`src/rtl/bpred_port_arbiter_if.sv`:
```
// Bundle between the branch predictor port arbiter and its neighbours: the
// MEM-stage update producer, the fetch-stage lookup requester and the
// single-ported predictor table SRAM.
//   slave  : arbiter side (consumes updates/lookups, drives the table port)
//   master : environment side (MEM stage, fetch stage, table observer)
// Signals:
//   upd_valid/upd_pc/upd_taken/upd_target  resolved branch from MEM
//   upd_ready                               FIFO has room (registered occupancy)
//   fetch_req/fetch_pc                      lookup request from fetch
//   fetch_grant/fetch_stall                 lookup granted / denied (hold PC)
//   tbl_en/tbl_we/tbl_idx                   table port control
//   tbl_wtag/tbl_wtaken/tbl_wtarget         table write data
//   q_count                                 update FIFO occupancy
interface bpred_port_arbiter_if #(
  parameter int unsigned DEPTH = 4,
  parameter int unsigned IDX_W = 6
);
  localparam int unsigned CNT_W = $clog2(DEPTH) + 1;

  logic              upd_valid;
  logic [31:0]       upd_pc;
  logic              upd_taken;
  logic [31:0]       upd_target;
  logic              upd_ready;
  logic              fetch_req;
  logic [31:0]       fetch_pc;
  logic              fetch_grant;
  logic              fetch_stall;
  logic              tbl_en;
  logic              tbl_we;
  logic [IDX_W-1:0]  tbl_idx;
  logic [29-IDX_W:0] tbl_wtag;
  logic              tbl_wtaken;
  logic [31:0]       tbl_wtarget;
  logic [CNT_W-1:0]  q_count;

  modport slave (
    input  upd_valid, upd_pc, upd_taken, upd_target, fetch_req, fetch_pc,
    output upd_ready, fetch_grant, fetch_stall, tbl_en, tbl_we, tbl_idx,
           tbl_wtag, tbl_wtaken, tbl_wtarget, q_count
  );

  modport master (
    output upd_valid, upd_pc, upd_taken, upd_target, fetch_req, fetch_pc,
    input  upd_ready, fetch_grant, fetch_stall, tbl_en, tbl_we, tbl_idx,
           tbl_wtag, tbl_wtaken, tbl_wtarget, q_count
  );
endinterface

```
`src/rtl/bpred_port_arbiter.sv`:
```
// Arbitrates the single-ported BTB/BHT table between fetch lookups and
// MEM-stage branch-resolution updates. Updates are buffered in a small FIFO
// and written whenever fetch leaves the port idle. When the FIFO fills, or an
// update has waited STARVE_MAX cycles without any table write, the arbiter
// enters a forced-drain state that stalls fetch until the FIFO is empty.
// Ports:
//   clk  clock, all state on rising edge
//   rst  asynchronous reset, active high
//   bus  bpred_port_arbiter_if.slave (update, fetch and table signals)
module bpred_port_arbiter #(
  parameter int unsigned DEPTH      = 4,
  parameter int unsigned IDX_W      = 6,
  parameter int unsigned STARVE_MAX = 8
) (
  input logic                 clk,
  input logic                 rst,
  bpred_port_arbiter_if.slave bus
);

  localparam int unsigned PTR_W = $clog2(DEPTH);
  localparam int unsigned CNT_W = PTR_W + 1;
  localparam int unsigned STV_W = $clog2(STARVE_MAX + 1);
  localparam logic [CNT_W-1:0] CntFull = CNT_W'(DEPTH);
  localparam logic [STV_W-1:0] StvMax  = STV_W'(STARVE_MAX);

  typedef enum logic [0:0] {StNormal, StForce} state_e;

  // FIFO storage; pc keeps only bits [31:2] since the low two are always zero
  logic [29:0] pc_mem     [DEPTH];
  logic        taken_mem  [DEPTH];
  logic [31:0] target_mem [DEPTH];

  state_e           state_q, state_d;
  logic [PTR_W-1:0] head_q, head_d;
  logic [PTR_W-1:0] tail_q, tail_d;
  logic [CNT_W-1:0] count_q, count_d;
  logic [STV_W-1:0] starve_q, starve_d;

  logic        push;
  logic        deq;
  logic        nonempty;
  logic        fetch_grant;
  logic        fetch_stall;
  logic [29:0] head_pc;

  assign nonempty      = (count_q != '0);
  // Ready follows registered occupancy only: a full FIFO stays not-ready
  // even in a cycle where it is popping.
  assign bus.upd_ready = (count_q != CntFull);
  assign push          = bus.upd_valid & bus.upd_ready;

  always_comb begin
    fetch_grant = 1'b0;
    fetch_stall = 1'b0;
    deq         = 1'b0;
    state_d     = state_q;
    count_d     = count_q;
    head_d      = head_q;
    tail_d      = tail_q;
    starve_d    = starve_q;

    unique case (state_q)
      StNormal: begin
        fetch_grant = bus.fetch_req;
        deq         = ~bus.fetch_req & nonempty;
      end
      StForce: begin
        fetch_stall = bus.fetch_req;
        deq         = nonempty;
      end
    endcase

    if (push && !deq) begin
      count_d = count_q + CNT_W'(1);
    end else if (!push && deq) begin
      count_d = count_q - CNT_W'(1);
    end
    if (push) begin
      tail_d = tail_q + PTR_W'(1);
    end
    if (deq) begin
      head_d = head_q + PTR_W'(1);
    end

    // Measures how long the head has waited with no table write at all
    if (!nonempty || deq) begin
      starve_d = '0;
    end else if (starve_q != StvMax) begin
      starve_d = starve_q + STV_W'(1);
    end

    unique case (state_q)
      StNormal: begin
        if (count_d == CntFull || starve_q == StvMax) begin
          state_d = StForce;
        end
      end
      StForce: begin
        if (count_d == '0) begin
          state_d = StNormal;
        end
      end
    endcase
  end

  always_ff @(posedge clk or posedge rst) begin
    if (rst) begin
      state_q  <= StNormal;
      head_q   <= '0;
      tail_q   <= '0;
      count_q  <= '0;
      starve_q <= '0;
    end else begin
      state_q  <= state_d;
      head_q   <= head_d;
      tail_q   <= tail_d;
      count_q  <= count_d;
      starve_q <= starve_d;
    end
  end

  // Payload storage needs no reset: validity is tracked by the pointers
  always_ff @(posedge clk) begin
    if (push) begin
      pc_mem[tail_q]     <= bus.upd_pc[31:2];
      taken_mem[tail_q]  <= bus.upd_taken;
      target_mem[tail_q] <= bus.upd_target;
    end
  end

  assign head_pc = pc_mem[head_q];

  assign bus.fetch_grant = fetch_grant;
  assign bus.fetch_stall = fetch_stall;
  assign bus.tbl_en      = fetch_grant | deq;
  assign bus.tbl_we      = deq;
  assign bus.tbl_idx     = deq ? head_pc[IDX_W-1:0] : bus.fetch_pc[IDX_W+1:2];
  // Write data always reflects the head so it is stable while no write issues
  assign bus.tbl_wtag    = head_pc[29:IDX_W];
  assign bus.tbl_wtaken  = taken_mem[head_q];
  assign bus.tbl_wtarget = target_mem[head_q];
  assign bus.q_count     = count_q;

endmodule
```
`src/flat_wrapper.sv`:
```
// flat-port wrapper written by rule: the top's interface ports become plain ports
module bpred_port_arbiter_flat 
#(
  parameter int unsigned DEPTH      = 4,
  parameter int unsigned IDX_W      = 6,
  parameter int unsigned STARVE_MAX = 8
)
  (clk, rst, bus_upd_valid, bus_upd_pc, bus_upd_taken, bus_upd_target, bus_fetch_req, bus_fetch_pc, bus_upd_ready, bus_fetch_grant, bus_fetch_stall, bus_tbl_en, bus_tbl_we, bus_tbl_idx, bus_tbl_wtag, bus_tbl_wtaken, bus_tbl_wtarget, bus_q_count);
  bpred_port_arbiter_if #(.DEPTH(DEPTH), .IDX_W(IDX_W)) bus_i ();
  input logic clk;
  input logic rst;
  input wire logic [$bits(bus_i.upd_valid)-1:0] bus_upd_valid;
  input wire logic [$bits(bus_i.upd_pc)-1:0] bus_upd_pc;
  input wire logic [$bits(bus_i.upd_taken)-1:0] bus_upd_taken;
  input wire logic [$bits(bus_i.upd_target)-1:0] bus_upd_target;
  input wire logic [$bits(bus_i.fetch_req)-1:0] bus_fetch_req;
  input wire logic [$bits(bus_i.fetch_pc)-1:0] bus_fetch_pc;
  output wire logic [$bits(bus_i.upd_ready)-1:0] bus_upd_ready;
  output wire logic [$bits(bus_i.fetch_grant)-1:0] bus_fetch_grant;
  output wire logic [$bits(bus_i.fetch_stall)-1:0] bus_fetch_stall;
  output wire logic [$bits(bus_i.tbl_en)-1:0] bus_tbl_en;
  output wire logic [$bits(bus_i.tbl_we)-1:0] bus_tbl_we;
  output wire logic [$bits(bus_i.tbl_idx)-1:0] bus_tbl_idx;
  output wire logic [$bits(bus_i.tbl_wtag)-1:0] bus_tbl_wtag;
  output wire logic [$bits(bus_i.tbl_wtaken)-1:0] bus_tbl_wtaken;
  output wire logic [$bits(bus_i.tbl_wtarget)-1:0] bus_tbl_wtarget;
  output wire logic [$bits(bus_i.q_count)-1:0] bus_q_count;
  assign bus_i.upd_valid = bus_upd_valid;
  assign bus_i.upd_pc = bus_upd_pc;
  assign bus_i.upd_taken = bus_upd_taken;
  assign bus_i.upd_target = bus_upd_target;
  assign bus_i.fetch_req = bus_fetch_req;
  assign bus_i.fetch_pc = bus_fetch_pc;
  assign bus_upd_ready = bus_i.upd_ready;
  assign bus_fetch_grant = bus_i.fetch_grant;
  assign bus_fetch_stall = bus_i.fetch_stall;
  assign bus_tbl_en = bus_i.tbl_en;
  assign bus_tbl_we = bus_i.tbl_we;
  assign bus_tbl_idx = bus_i.tbl_idx;
  assign bus_tbl_wtag = bus_i.tbl_wtag;
  assign bus_tbl_wtaken = bus_i.tbl_wtaken;
  assign bus_tbl_wtarget = bus_i.tbl_wtarget;
  assign bus_q_count = bus_i.q_count;
  bpred_port_arbiter #(.DEPTH(DEPTH), .IDX_W(IDX_W), .STARVE_MAX(STARVE_MAX)) u_core (.clk(clk), .rst(rst), .bus(bus_i));
endmodule
```
`config.mk`:
```
export PLATFORM = ihp-sg13g2
export DESIGN_NAME = bpred_port_arbiter_flat
export DESIGN_NICKNAME = d
export VERILOG_FILES = /design/src/rtl/bpred_port_arbiter_if.sv /design/src/rtl/bpred_port_arbiter.sv /design/src/flat_wrapper.sv
export SDC_FILE = /design/constraint.sdc
export NUM_CORES = 1
export LEC_CHECK = 0
export ABC_CLOCK_PERIOD_IN_PS = 1200
export BUFFER_PORTS_ARGS = -buffer_cell sg13g2_buf_1
export CORE_AREA = 30 30 308 256
export DETAILED_ROUTE_END_ITERATION = 12
export DIE_AREA = 0 0 338 286
export HOLD_SLACK_MARGIN = 0.12
export PLACE_DENSITY = 0.64
export SLEW_MARGIN = 20
export SYNTH_ARGS = -nofsm -noshare
export SYNTH_HDL_FRONTEND = slang
export SYNTH_SLANG_ARGS = --single-unit
```
`constraint.sdc`:
```
create_clock -name clk -period 1.2 [get_ports clk]
set_input_delay 0.12 -clock clk [delete_from_list [all_inputs] [get_ports clk]]
set_output_delay 0.12 -clock clk [all_outputs]
set_load 0.01 [all_outputs]
```
`ihp-sg13g2_excerpts/config.mk`:
```
# From ihp-sg13g2/config.mk (excerpt)
# The design's config.mk overrides what is set with ?=.
export DONT_USE_CELLS += \
sg13g2_lgcp_1 \
sg13g2_sighold \
sg13g2_slgcp_1 \
sg13g2_dfrbp_2
export MIN_ROUTING_LAYER    ?= Metal2
export MAX_ROUTING_LAYER    ?= Metal5
```
`ihp-sg13g2_excerpts/tech.lef`:
```
# From ihp-sg13g2/lef/sg13g2_tech.lef (excerpt)
LAYER Metal2
  TYPE ROUTING ;
  DIRECTION VERTICAL ;
  PITCH 0.48 ;
  WIDTH 0.20 ;
END Metal2
LAYER Metal3
  TYPE ROUTING ;
  DIRECTION HORIZONTAL ;
  PITCH 0.42 ;
  WIDTH 0.20 ;
END Metal3
LAYER Metal4
  TYPE ROUTING ;
  DIRECTION VERTICAL ;
  PITCH 0.48 ;
  WIDTH 0.20 ;
END Metal4
LAYER Metal5
  TYPE ROUTING ;
  DIRECTION HORIZONTAL ;
  PITCH 0.42 ;
  WIDTH 0.20 ;
END Metal5
# From ihp-sg13g2/lef/sg13g2_stdcell.lef (excerpt)
SITE CoreSite
  CLASS CORE ;
  SIZE 0.48 BY 3.78 ;
END CoreSite
```
`ihp-sg13g2_excerpts/setRC.tcl`:
```
# From ihp-sg13g2/setRC.tcl (excerpt)
# Resistance in kohm and capacitance in pF, per um of wire. Final timing uses extracted values instead.
set_layer_rc -layer Metal2 -resistance 2.53519E-03 -capacitance 1.69121E-04
set_layer_rc -layer Metal3 -resistance 1.54329E-03 -capacitance 1.82832E-04
set_layer_rc -layer Metal4 -resistance 6.31424E-04 -capacitance 1.66454E-04
set_layer_rc -layer Metal5 -resistance 6.84051E-04 -capacitance 8.57431E-05
set_wire_rc -signal -resistance 2.07259E-03 -capacitance 1.73072E-04
set_wire_rc -clock -resistance 2.48603E-03 -capacitance 1.44812E-04
```
`ihp-sg13g2_excerpts/cells.lib`:
```
/* Excerpt of the cell library that the flow read, with its values unchanged. Cells: for some kinds
   of gate, the type with the most instances after synthesis of run 1. It also covers part of the
   worst setup path after layout of run 1. Some of that path's arcs have their delay table, with
   only the index points near the path's slews and loads. Of an arc's conditions, only those that
   set its delay on the path are kept. Everything else is left out. */
/* ihp-sg13g2/lib/sg13g2_stdcell_typ_1p20V_25C.lib */
library (sg13g2_stdcell_typ_1p20V_25C) {
  delay_model : table_lookup;
  capacitive_load_unit (1,pf);
  leakage_power_unit : "1pW";
  time_unit : "1ns";
  voltage_unit : "1V";
  nom_temperature : 25;
  nom_voltage : 1.2;
  operating_conditions (sg13g2_stdcell_typ_1p20V_25C) {
    process : 1;
    temperature : 25;
    voltage : 1.2;
  }
  lu_table_template (TIMING_DELAY_7x7ds1) {
    variable_1 : input_net_transition;
    variable_2 : total_output_net_capacitance;
  }
  cell (sg13g2_buf_16) {
    area : 45.36;
    pin (X) {
      direction : "output";
      function : "A";
      timing () {
        related_pin : "A";
        timing_sense : positive_unate;
        timing_type : combinational;
        cell_rise (TIMING_DELAY_7x7ds1) {
          index_1 ("0.0186, 0.0966, 0.174");
          index_2 ("0.001, 0.3744, 0.624");
          values ( \
            "0.0559696, 0.129942, 0.174003", \
            "0.09361, 0.168776, 0.212744", \
            "0.118026, 0.195208, 0.238981" \
          );
        }
      }
    }
    pin (A) {
      direction : "input";
      capacitance : 0.0170499;
    }
  }
  cell (sg13g2_buf_2) {
    area : 9.072;
    pin (X) {
      direction : "output";
      function : "A";
      timing () {
        related_pin : "A";
        timing_sense : positive_unate;
        timing_type : combinational;
        cell_rise (TIMING_DELAY_7x7ds1) {
          index_1 ("0.0186, 0.0966");
          index_2 ("0.001, 0.0468");
          values ( \
            "0.0560683, 0.126202", \
            "0.0935084, 0.164723" \
          );
        }
      }
    }
    pin (A) {
      direction : "input";
      capacitance : 0.00261926;
    }
  }
  cell (sg13g2_buf_8) {
    area : 23.5872;
    cell_leakage_power : 692.69;
    pin (X) {
      direction : "output";
      function : "A";
      timing () {
        related_pin : "A";
        timing_sense : positive_unate;
        timing_type : combinational;
        cell_fall (TIMING_DELAY_7x7ds1) {
          index_1 ("0.0186, 0.0966");
          index_2 ("0.001, 0.1872");
          values ( \
            "0.0630408, 0.128584", \
            "0.100198, 0.166951" \
          );
        }
      }
    }
    pin (A) {
      direction : "input";
      capacitance : 0.00856578;
    }
  }
  cell (sg13g2_dfrbpq_1) {
    area : 48.9888;
    cell_leakage_power : 510.516;
    pin (Q) {
      direction : "output";
      function : "IQ";
    }
    pin (CLK) {
      direction : "input";
      capacitance : 0.00276968;
    }
    pin (D) {
      direction : "input";
      capacitance : 0.00141962;
    }
    pin (RESET_B) {
      direction : "input";
      capacitance : 0.00508666;
    }
    ff (IQ,IQN) {
      clear : "RESET_B'";
      clocked_on : "CLK";
      next_state : "D";
    }
  }
  cell (sg13g2_dfrbpq_2) {
    area : 50.8032;
    pin (Q) {
      direction : "output";
      function : "IQ";
      timing () {
        related_pin : "CLK";
        timing_sense : non_unate;
        timing_type : rising_edge;
        cell_rise (TIMING_DELAY_7x7ds1) {
          index_1 ("0.0186, 0.0966");
          index_2 ("0.001, 0.0468");
          values ( \
            "0.167479, 0.239245", \
            "0.205028, 0.276785" \
          );
        }
      }
    }
    pin (CLK) {
      direction : "input";
      capacitance : 0.00277906;
    }
    pin (D) {
      direction : "input";
      capacitance : 0.00142328;
    }
    pin (RESET_B) {
      direction : "input";
      capacitance : 0.00513072;
    }
    ff (IQ,IQN) {
      clear : "RESET_B'";
      clocked_on : "CLK";
      next_state : "D";
    }
  }
  cell (sg13g2_mux2_1) {
    area : 18.144;
    cell_leakage_power : 246.339;
    pin (X) {
      direction : "output";
      function : "(!S*A0)+(S*A1)";
    }
    pin (A0) {
      direction : "input";
      capacitance : 0.00278055;
    }
    pin (A1) {
      direction : "input";
      capacitance : 0.00288461;
    }
    pin (S) {
      direction : "input";
      capacitance : 0.00505031;
    }
  }
  cell (sg13g2_mux4_1) {
    area : 38.1024;
    pin (X) {
      direction : "output";
      function : "(A0*(!S0*!S1))+(A1*(S0*!S1))+(A2*(!S0*S1))+(A3*(S0*S1))";
      timing () {
        related_pin : "S0";
        timing_sense : negative_unate;
        timing_type : combinational;
        when : "(A2 * !A3 * S1)";
        cell_fall (TIMING_DELAY_7x7ds1) {
          index_1 ("0.0186, 0.0966");
          index_2 ("0.001, 0.0234");
          values ( \
            "0.194835, 0.275779", \
            "0.234428, 0.315231" \
          );
        }
      }
    }
    pin (A0) {
      direction : "input";
      capacitance : 0.0027824;
    }
    pin (A1) {
      direction : "input";
      capacitance : 0.00275974;
    }
    pin (A2) {
      direction : "input";
      capacitance : 0.00278105;
    }
    pin (A3) {
      direction : "input";
      capacitance : 0.00284281;
    }
    pin (S0) {
      direction : "input";
      capacitance : 0.00824878;
    }
    pin (S1) {
      direction : "input";
      capacitance : 0.00501805;
    }
  }
}
```
# Use of the excerpt's cells after synthesis of run 1
synth_cell_usage:
  columns: ["cell_type", "count", "total_area_um2"]
  rows:
  - ["dfrbpq_1", 264, 12933.0]
  - ["mux2_1", 259, 4699.3]
  - ["mux4_1", 63, 2400.5]
  - ["buf_8", 28, 660.4]
  - ["buf_2", 11, 99.8]
  - ["other types (22)", 69, 662.3]
  - ["all cells", 694, 21455.3]

# Slew, load and delay along the final worst setup path of run 1
# Loads are pin plus wire capacitance. Wire resistance can move a delay away from a plain table lookup.
layout_launch:
  path_kind: "reg-to-output"
  launch_clock_arrival_ns: 0.2606
layout_path_arcs:
  columns: ["cell_type", "arc", "edges", "input_wire_delay_ns", "input_transition_ns", "fanout", "load_cap_pF", "cell_delay_ns", "out_arrival_ns"]
  rows:
  - ["dfrbpq_2", "CLK->Q", "rise->rise", 0.0000, 0.0230, 2, 0.0231, 0.2040, 0.4646]
  - ["buf_16", "A->X", "rise->rise", 0.0004, 0.0587, 6, 0.0761, 0.0898, 0.5548]
  - ["buf_16", "A->X", "rise->rise", 0.0008, 0.0332, 7, 0.0780, 0.0778, 0.6333]
  - ["buf_2", "A->X", "rise->rise", 0.0016, 0.0327, 1, 0.0185, 0.0896, 0.7245]
  - ["buf_16", "A->X", "rise->rise", 0.0002, 0.0479, 6, 0.0756, 0.0845, 0.8092]
  - ["mux4_1", "S0->X", "rise->fall", 0.0001, 0.0326, 1, 0.0106, 0.2367, 1.0460]
  - ["buf_8", "A->X", "fall->fall", 0.0001, 0.0605, 1, 0.0196, 0.0895, 1.1356]
layout_path_end:
  t_arrival_ns: 1.1361
  required_time_ns: 1.0800
  slack_ns: -0.0561

==> out/qor.yml, run 1 <==
pwr:
  ir_drop_v: 0.0133
  power.leakage_uw: 2.33
  powerDensity_mw_per_mm2: 1430
yosys:
  netlist_area_mm2: 0.0215
  synth_cells: 694
  synth_comb_area_leader: "multiplexers"
  yosys_warnings: 1
  synth_xor_area_share_pct: 0.541
  ys_seq_area_share_pct: 60.3
  synth_cell_types: 27
  synth-simple-area-share_pct: 1.45
  syn_area_per_cell_um2: 30.9
  muxShareOfSynthArea_pct: 33.1
  ys_ff_latch: 264
  synth_compound_gate_area_share_pct: 0.347
worst_setup_path:
  worstPathRequired_ns: 1.08
  cp_max_fo: 7
  ff2ff_path_depth: 6
  endpoint_kind: "output pin"
  start_kind: "flip-flop"
  path_class: "flip-flop to output pin"
  rr_endpoint: "u_core.pc_mem[3][28]"
  cp.arrival_ns: 1.14
  ff2ff_setup_slack_ns: 0.07
  reg2reg_from: "u_core.bus.q_count[1]"
cells_and_area:
  fin_area_mm2: 0.0286
  nFillCells: 3395
  layout.nets: 1339
  drive_gt1_share_pct: 14.3
  regArea_mm2: 0.0129
  utilization_pct: 46.2
  multi_input_area_mm2: 0.00761
  final_cell_mix: "mux2_1, dfrbpq_1, tiehi"
  n_antenna_cell: 0
  syn2layout_area_growth_pct: 33.2
global_routing:
  grt_max_degree: 9
  grt_usage_pct: 5.32
  antenna_found_initial: 0
  grt_pass1_wl_um: 58800
  grt_pass1_vias: 7887
  grt-ovfl-total: 0
clock_tree:
  h-tree-depth: 3
  cts.sinks: 264
  clock_path_buffers: 3
  root_buffer: "buf_16"
  path_clk_slew_ns: 0.02
  cts_buffers: 42
  insertion_delay_ns: 0.26
  tritoncts: "done"
detailed_routing:
  ant_nets: 0
  wl_um: 38900
  route.metal4.wl_um: 190
  viasPerCell: 5.37
  first_pass_iters: 4
  route.metal3.wl_um: 18600
  wl_metal2_um: 20100
  drcViolationCount: 0
  wl_per_cell_um: 31.3
  first_iter_violations: 188
  num_vias: 6680
timing:
  whs_ns: 0.150
  maxSlewViolCount: 0
  setup_ws_ns: -0.0561
  fmaxAchievable_mhz: 796
  rsz0062_at_grt: "yes"
  setup-violations-final: 32
  slew_headroom_pct: 86.6
  finalCritPeriodShare_pct: 105
  fanout_violations: 0
  finalClockSkew_ns: 0.00418
  finalHoldViolations: 0
  finalCriticalPeriod_ns: 1.26
  max_slew.worst_pin.slew_ns: 0.336
floorplan:
  die_h_um: 286
  io_pins: 172
  fp.dieArea_mm2: 0.0967
  placementRows: 59
  die_x_um: 338
  core_area_mm2: 0.0619
  initial_core_util_pct: 34.7
  num_tap_cells: 0
hold_path:
  hp-class: "input port to async pin"
run_status:
  status: "finished with violations"
  violations: "negative setup slack"
placement:
  port_buffers: 143
  placed_cell_area_mm2: 0.0246
  dpl.hpwl_um: 29600
  place.gp.congestion: 0.540
job:
  cap_violations: 0
[state kept, by name (all words and copies together), names as in the netlist]
register	count
u_core.taken_mem	4
u_core.target_mem	128
u_core.head_q	2
u_core.tail_q	2
u_core.state_q	1
u_core.bus.q_count	3
u_core.starve_q	4
u_core.pc_mem	120
[through the flow]
stage | worst slack (ns) | total power, uW | TNS (ns) | instances
detailed placement | -0.0257 | 31300 | -0.140 | 1122
floorplan | 0.125 | 27500 | 0 | 945
finish | -0.0561 | 40900 | -0.706 | 1243
global route | -0.145 | 42800 | -5.91 | 1243
global placement | -0.00105 | 31000 | -0.00150 | 1122
CTS | -0.109 | 40900 | -4.00 | 1238
[layout make-up]
cell class	count	share of cell area (%)
inverters	7	0.133
tie cells	252	6.40
clock buffers	49	7.78
multi-input cells	372	26.6
flip-flops and latches	264	45.3
repair buffers	299	13.7
[power by group]
| group | switching [uW] | total (uW) | internal, uW |
|---|---|---|---|
| sequential | 1480 | 19500 | 18000 |
| combinational | 4540 | 12700 | 8180 |
| clock | 2740 | 8670 | 5930 |
[what timing repair did]
item / 4_1_cts / 5_1_grt
hold buffers: 63 / 0
pin swaps: 3 / 2
endpoints found under the setup margin: 70 / 234
endpoints found under the hold margin: 252 / 0
resized for setup: 64 / 42
setup buffers: 4 / 5
[critical path: stages (launching register included)]
cell and delay (ns):
dfrbpq_2 0.20, buf_16 0.09, buf_16 0.08, buf_2 0.09, buf_16 0.08, mux4_1 0.24, buf_8 0.09
[cell usage after synthesis]
cell type  instances  area share, %
o21ai_1            4           0.17
nand2b_1           2          0.085
nand3b_1           2           0.12
buf_4              5           0.34
and3_1             1          0.059
mux2_1           259             22
nand2_1            6           0.20
nor3_1             6           0.25
tiehi              1          0.034
buf_8             28            3.1
xnor2_1            5           0.34
a21oi_2            1          0.068
nor2b_1            3           0.13
nand4_1            1          0.051
nor4_1             2           0.10
dfrbpq_1         264             60
buf_1              6           0.20
and2_1             1          0.042
xor2_1             3           0.20
a221oi_1           1          0.068
nor2_1             8           0.27
nand3_1            2          0.085
a21oi_1            1          0.042
buf_2             11           0.47
nor2_2             1          0.051
mux4_1            63             11
inv_1              7           0.18
[kinds of logic (layout without fill, tap and decap cells)]
group / count (synthesis) / after routing
buffers and inverters: 57 / 355
xor gates and xnor gates: 8 / 8
and+or+nand+nor: 35 / 35
DFF: 264 / 264
other: 1 / 252
muxes: 322 / 322
AOI/OAI and AO/OA: 7 / 7
[worst max path at each step]
stage / startpoint / end / slack, ns / cells past startpoint
after global routing: u_core.head_q[0] / bus_tbl_idx[4] / -0.14 / 5
after floorplan: u_core.bus.q_count[1] / u_core.pc_mem[3][0] / 0.12 / 7
after CTS: u_core.head_q[0] / bus_tbl_idx[4] / -0.11 / 5
after global placement: bus_upd_valid / u_core.pc_mem[2][11] / -0.001 / 7
after detailed placement: bus_upd_valid / u_core.pc_mem[3][19] / -0.03 / 7
final: u_core.head_q[0] / bus_tbl_wtarget[20] / -0.06 / 6
[per-layer routing]
layer	track usage, %	part of all wire, %
Metal2	12.1	52
Metal3	9.43	48
Metal4	0	0.49
Metal5	0	0
Power figures use the tool's default switching activity.
==> inputs of run 2 (changes only) <==
--- a/config.mk
+++ b/config.mk
@@ -7,12 +7,11 @@
 export LEC_CHECK = 0
 export ABC_CLOCK_PERIOD_IN_PS = 1200
 export BUFFER_PORTS_ARGS = -buffer_cell sg13g2_buf_1
-export CORE_AREA = 30 30 308 256
+export CORE_AREA = 30 30 279 282
 export DETAILED_ROUTE_END_ITERATION = 12
-export DIE_AREA = 0 0 338 286
+export DIE_AREA = 0 0 309 312
 export HOLD_SLACK_MARGIN = 0.12
 export PLACE_DENSITY = 0.64
-export SLEW_MARGIN = 20
 export SYNTH_ARGS = -nofsm -noshare
 export SYNTH_HDL_FRONTEND = slang
 export SYNTH_SLANG_ARGS = --single-unit
==> run 2 against run 1 <==
The flow still finishes with violations (negative setup slack). Clock power is 7.3% lower. Cell area hardly changed. First-iteration DRC count is 30% higher. Largest power group unchanged. Routed wire length is 0.65% higher. Sequential power hardly changed. Fmax is 0.94% higher. Power is 1.4% lower.
==> out/qor.yml, run 2 (synthesized netlist as in run 1, its figures left out) <==
global_routing:
  grt_pass1_wl_um: 58400
  grt_max_degree: 9
  grt_usage_pct: 5.28
  grt_pass1_vias: 7876
  grt-ovfl-total: 0
  antenna_found_initial: 1
floorplan:
  num_tap_cells: 0
  initial_core_util_pct: 34.6
  core_area_mm2: 0.0620
  io_pins: 172
  die_x_um: 309
  die_h_um: 312
  fp.dieArea_mm2: 0.0964
  placementRows: 66
worst_setup_path:
  cp.arrival_ns: 1.12
  path_class: "flip-flop to output pin"
  start_kind: "flip-flop"
  ff2ff_setup_slack_ns: 0.01
  crit_end: "bus_tbl_idx[5]"
  endpoint_kind: "output pin"
  ff2ff_path_depth: 9
  worstPathRequired_ns: 1.08
  cp_max_fo: 8
  reg2reg_from: "u_core.bus.q_count[0]"
  rr_endpoint: "u_core.target_mem[0][28]"
  critPathLaunch: "u_core.head_q[0]"
clock_tree:
  tritoncts: "done"
  h-tree-depth: 3
  clock_path_buffers: 3
  insertion_delay_ns: 0.30
  root_buffer: "buf_8"
  path_clk_slew_ns: 0.03
  cts_buffers: 42
  cts.sinks: 264
detailed_routing:
  ant_nets: 0
  first_pass_iters: 4
  first_iter_violations: 245
  num_vias: 6800
  wl_um: 39200
  viasPerCell: 5.38
  drcViolationCount: 0
  wl_per_cell_um: 31.0
placement:
  place.gp.congestion: 0.538
  dpl.hpwl_um: 29300
  pre_cts_ws_ns: 0.00591
  port_buffers: 143
  dp_cells: 1129
hold_path:
  hp-class: "input port to flip-flop"
timing:
  finalCriticalPeriod_ns: 1.24
  max_slew.worst_pin.slew_ns: 0.318
  whs_ns: 0.186
  finalHoldViolations: 0
  fmaxAchievable_mhz: 804
  setup-violations-final: 28
  maxSlewViolCount: 0
  fanout_violations: 0
  rsz0062_at_grt: "yes"
  finalCritPeriodShare_pct: 104
  setup_ws_ns: -0.0444
  finalClockSkew_ns: 0.00454
  setup_tns_ns: -0.573
  slew_headroom_pct: 87.3
cells_and_area:
  nFillCells: 3387
  syn2layout_area_growth_pct: 33.3
  regArea_mm2: 0.0129
  largest_reg_flops: 128
  reg_top3: "u_core.target_mem x128, u_core.pc_mem x120"
  top_register: "u_core.target_mem"
  n_antenna_cell: 0
  layout.nets: 1359
  fin_cells: 1263
  final_cell_mix: "dfrbpq_1, mux2_1, tiehi"
  drive_gt1_share_pct: 14.7
  multi_input_area_mm2: 0.00762
  final_common_cell: "dfrbpq_1"
pwr:
  power.leakage_uw: 2.34
  powerDensity_mw_per_mm2: 1410
  ir_drop_v: 0.0117
job:
  cap_violations: 0
run_status:
  violations: "negative setup slack"
  status: "finished with violations"
==> run 2: cell count changes in the layout (fill, tap and decap cells not counted), sizes merged <==
cell | before | now
dlygate4sd3 | 63 | 65
buf | 285 | 303
==> run 2: report_power, final <==
group          switching [uW]  internal (uW)
logic                    4610           8190
clock network            2670           5370
registers                1470          18000
==> run 2: routing by layer <==
metal | part of all wire (%) | wire, um | vias to the layer above | global-route usage [%]
Metal5 | 0 | 0 | - | 0
Metal4 | 0.63 | 245 | 0 | 0
Metal3 | 47 | 18200 | 16 | 9.06
Metal2 | 53 | 20700 | 3043 | 12.3
Metal1 | - | - | 3741 | -
==> run 2: cell type report <==
| class | count | area share, % |
|---|---|---|
| multi-input combinational | 372 | 26.6 |
| tie | 252 | 6.40 |
| clock buffer | 49 | 7.09 |
| inverter | 7 | 0.133 |
| timing repair buffer | 319 | 14.5 |
| sequential | 264 | 45.3 |
==> run 2: worst min path at each step <==
| stage | start | endpoint | slack (ns) | cells after the start |
|---|---|---|---|---|
| floorplan | bus_upd_pc[2] | u_core.pc_mem[3][0] | 0.25 | 1 |
| global placement | u_core.tail_q[1] | u_core.tail_q[1] | 0.31 | 1 |
| detailed placement | u_core.pc_mem[1][10] | u_core.pc_mem[1][10] | 0.31 | 1 |
| CTS | bus_upd_valid | u_core.bus.q_count[2] | 0.14 | 5 |
| global route | bus_upd_valid | u_core.bus.q_count[2] | 0.18 | 5 |
| finish | bus_upd_valid | u_core.bus.q_count[2] | 0.19 | 5 |
==> run 2: through the flow <==
step	utilization, %	power, uW	instance area [um^2]
floorplan	-	27500	23300
CTS	45.2	40300	28000
global placement	39.5	31000	24500
detailed placement	39.5	31200	24500
finish	46.1	40300	28600
global route	46.1	42100	28600
==> run 2: critical path: stages (launching register included) <==
cell,delay (ns)
dfrbpq_2,0.21
buf_8,0.12
mux4_1,0.27
mux2_1,0.12
buf_1,0.09
==> run 2: timing repair <==
| action | CTS | global route |
|---|---|---|
| endpoints found under the hold margin | 257 | 0 |
| gates resized for setup | 74 | 71 |
| hold buffers | 65 | 0 |
| setup buffers | 3 | 18 |
| pin swaps | 1 | 5 |
| endpoints found under the setup margin | 64 | 139 |
==> inputs of run 3 (changes only) <==
==> constraint.sdc (replaced) <==
create_clock -name clk -period 1.2 [get_ports clk]
set_input_delay 0.24 -clock clk [delete_from_list [all_inputs] [get_ports clk]]
set_output_delay 0.24 -clock clk [all_outputs]
set_load 0.01 [all_outputs]
==> run 3 against run 2 <==
The run still ends with negative setup slack unresolved. Core utilization up 1.0 points. Final cell count decreased by 2.9%. Power up 4.0%. Sequential share of layout area down 0.98 points. Highest routed layer unchanged. Non-clock buffer count shrank 36.
==> out/qor.yml, run 3 (synthesized netlist as in run 1, its figures left out) <==
floorplan:
  placementRows: 66
  die_h_um: 312
  fp.dieArea_mm2: 0.0964
  die_x_um: 309
  io_pins: 172
  num_tap_cells: 0
  initial_core_util_pct: 34.6
  core_area_mm2: 0.0620
detailed_routing:
  route.metal4.wl_um: 220
  ant_nets: 0
  wl_per_cell_um: 32.1
  drcViolationCount: 0
  route.metal3.wl_um: 18000
  first_pass_iters: 4
  first_iter_violations: 190
  wl_metal2_um: 21100
  viasPerCell: 5.46
  wl_um: 39400
  num_vias: 6704
cells_and_area:
  fin_cells: 1227
  top_register: "u_core.target_mem"
  final_common_cell: "dfrbpq_1"
  n_antenna_cell: 0
  syn2layout_area_growth_pct: 36.2
  reg_top3: "u_core.target_mem x128, u_core.pc_mem x120"
  fin_area_mm2: 0.0292
  regArea_mm2: 0.0129
  largest_reg_flops: 128
  multi_input_area_mm2: 0.00763
  drive_gt1_share_pct: 19.4
  layout.nets: 1323
  final_cell_mix: "dfrbpq_1, mux2_1, tiehi"
  nFillCells: 3335
  utilization_pct: 47.1
timing:
  finalClockSkew_ns: 0.00565
  fmaxAchievable_mhz: 709
  max_slew.worst_pin.slew_ns: 0.217
  setup_ws_ns: -0.210
  maxSlewViolCount: 0
  finalCritPeriodShare_pct: 117
  setup-violations-final: 270
  slew_headroom_pct: 91.3
  finalCriticalPeriod_ns: 1.41
  finalHoldViolations: 0
  rsz0062_at_grt: "yes"
  fanout_violations: 0
worst_setup_path:
  rr_endpoint: "u_core.target_mem[0][29]"
  cp.arrival_ns: 1.17
  ff2ff_setup_slack_ns: -0.10
  endpoint_kind: "output pin"
  slowest_delay_ns: 0.25
  path_cells: "buf_8 > buf_16 > mux4_1 > mux2_1 > buf_2"
  worstPathRequired_ns: 0.96
  reg2reg_from: "u_core.bus.q_count[1]"
  cp_max_fo: 5
  ff2ff_path_depth: 11
  path_class: "flip-flop to output pin"
  cpMaxStageDelayCell: "mux4_1"
  start_kind: "flip-flop"
global_routing:
  grt_max_degree: 9
  grt_pass1_wl_um: 58100
  grt-ovfl-total: 0
  grt_usage_pct: 5.30
  grt_pass1_vias: 7710
  antenna_found_initial: 0
clock_tree:
  path_clk_slew_ns: 0.03
  cts.sinks: 264
  root_buffer: "buf_8"
  tritoncts: "done"
  cts_buffers: 42
  h-tree-depth: 3
  insertion_delay_ns: 0.31
  clock_path_buffers: 3
job:
  cap_violations: 0
placement:
  port_buffers: 143
  dp_cells: 1139
  dpl.hpwl_um: 29600
  placed_cell_area_mm2: 0.0249
  place.gp.congestion: 0.524
hold_path:
  hp-class: "input port to flip-flop"
  hold_depth: 2
  worstHoldEndpoint: "u_core.target_mem[3][9]"
  min_from: "bus_upd_target[9]"
run_status:
  status: "finished with violations"
  violations: "negative setup slack"
pwr:
  power.leakage_uw: 2.33
  ir_drop_v: 0.0103
  powerDensity_mw_per_mm2: 1430
[run 3: metrics by stage]
stage          total power (uW)  TNS [ns]  worst slack (ns)  hold WS, ns
6_report                  41900    -17.23            -0.210        0.166
5_1_grt                   43700    -46.60            -0.297        0.120
4_1_cts                   41100    -12.45            -0.258        0.124
3_5_place_dp              31600    -16.77            -0.158        0.309
3_3_place_gp              31400    -16.11            -0.148        0.307
2_1_floorplan             27500         0            0.0616        0.288
[run 3: worst max-delay path by stage]
stage	start	end	slack [ns]
CTS	u_core.head_q[0]	bus_tbl_idx[4]	-0.26
floorplan	u_core.head_q[0]	bus_tbl_wtag[15]	0.06
global route	u_core.head_q[0]	bus_tbl_idx[2]	-0.30
global placement	bus_upd_valid	u_core.pc_mem[2][7]	-0.15
detailed placement	bus_upd_valid	u_core.pc_mem[2][27]	-0.16
finish	u_core.head_q[0]	bus_tbl_idx[4]	-0.21
[run 3: per-layer routing]
layer | track usage [%] | up-vias | share of wire [%]
Metal1 | - | 3675 | -
Metal2 | 12.5 | 2996 | 54
Metal3 | 9.00 | 33 | 46
Metal4 | 0 | 0 | 0.56
Metal5 | 0 | - | 0
[run 3: repair_timing]
item                                   in CTS  in global routing
resized for setup                         135                 93
setup buffers                              11                 33
endpoints found under the hold margin       0                  0
pin swaps                                   5                  4
setup endpoints to repair                 166                249
gates cloned                                0                  0
hold buffers                                0                  0
[run 3: layout make-up]
class,count,share of cell area [%]
Sequential cell,264,44.3
Multi-Input combinational cell,372,26.1
Timing Repair Buffer,283,16.3
Clock buffer,49,6.94
Tie cell,252,6.26
Inverter,7,0.130
[run 3: power breakdown]
group	switching, uW	internal [uW]	total [uW]
Combinational	4860	9530	14400
Clock	2660	5370	8030
Sequential	1490	18000	19500
Total	9010	32900	41900
[run 3: worst max-delay path, delay by kind of cell, from the launching register on]
family | cells | cell delay [ns]
buffers and inverters | 3 | 0.28
muxes | 2 | 0.38
DFF | 1 | 0.22
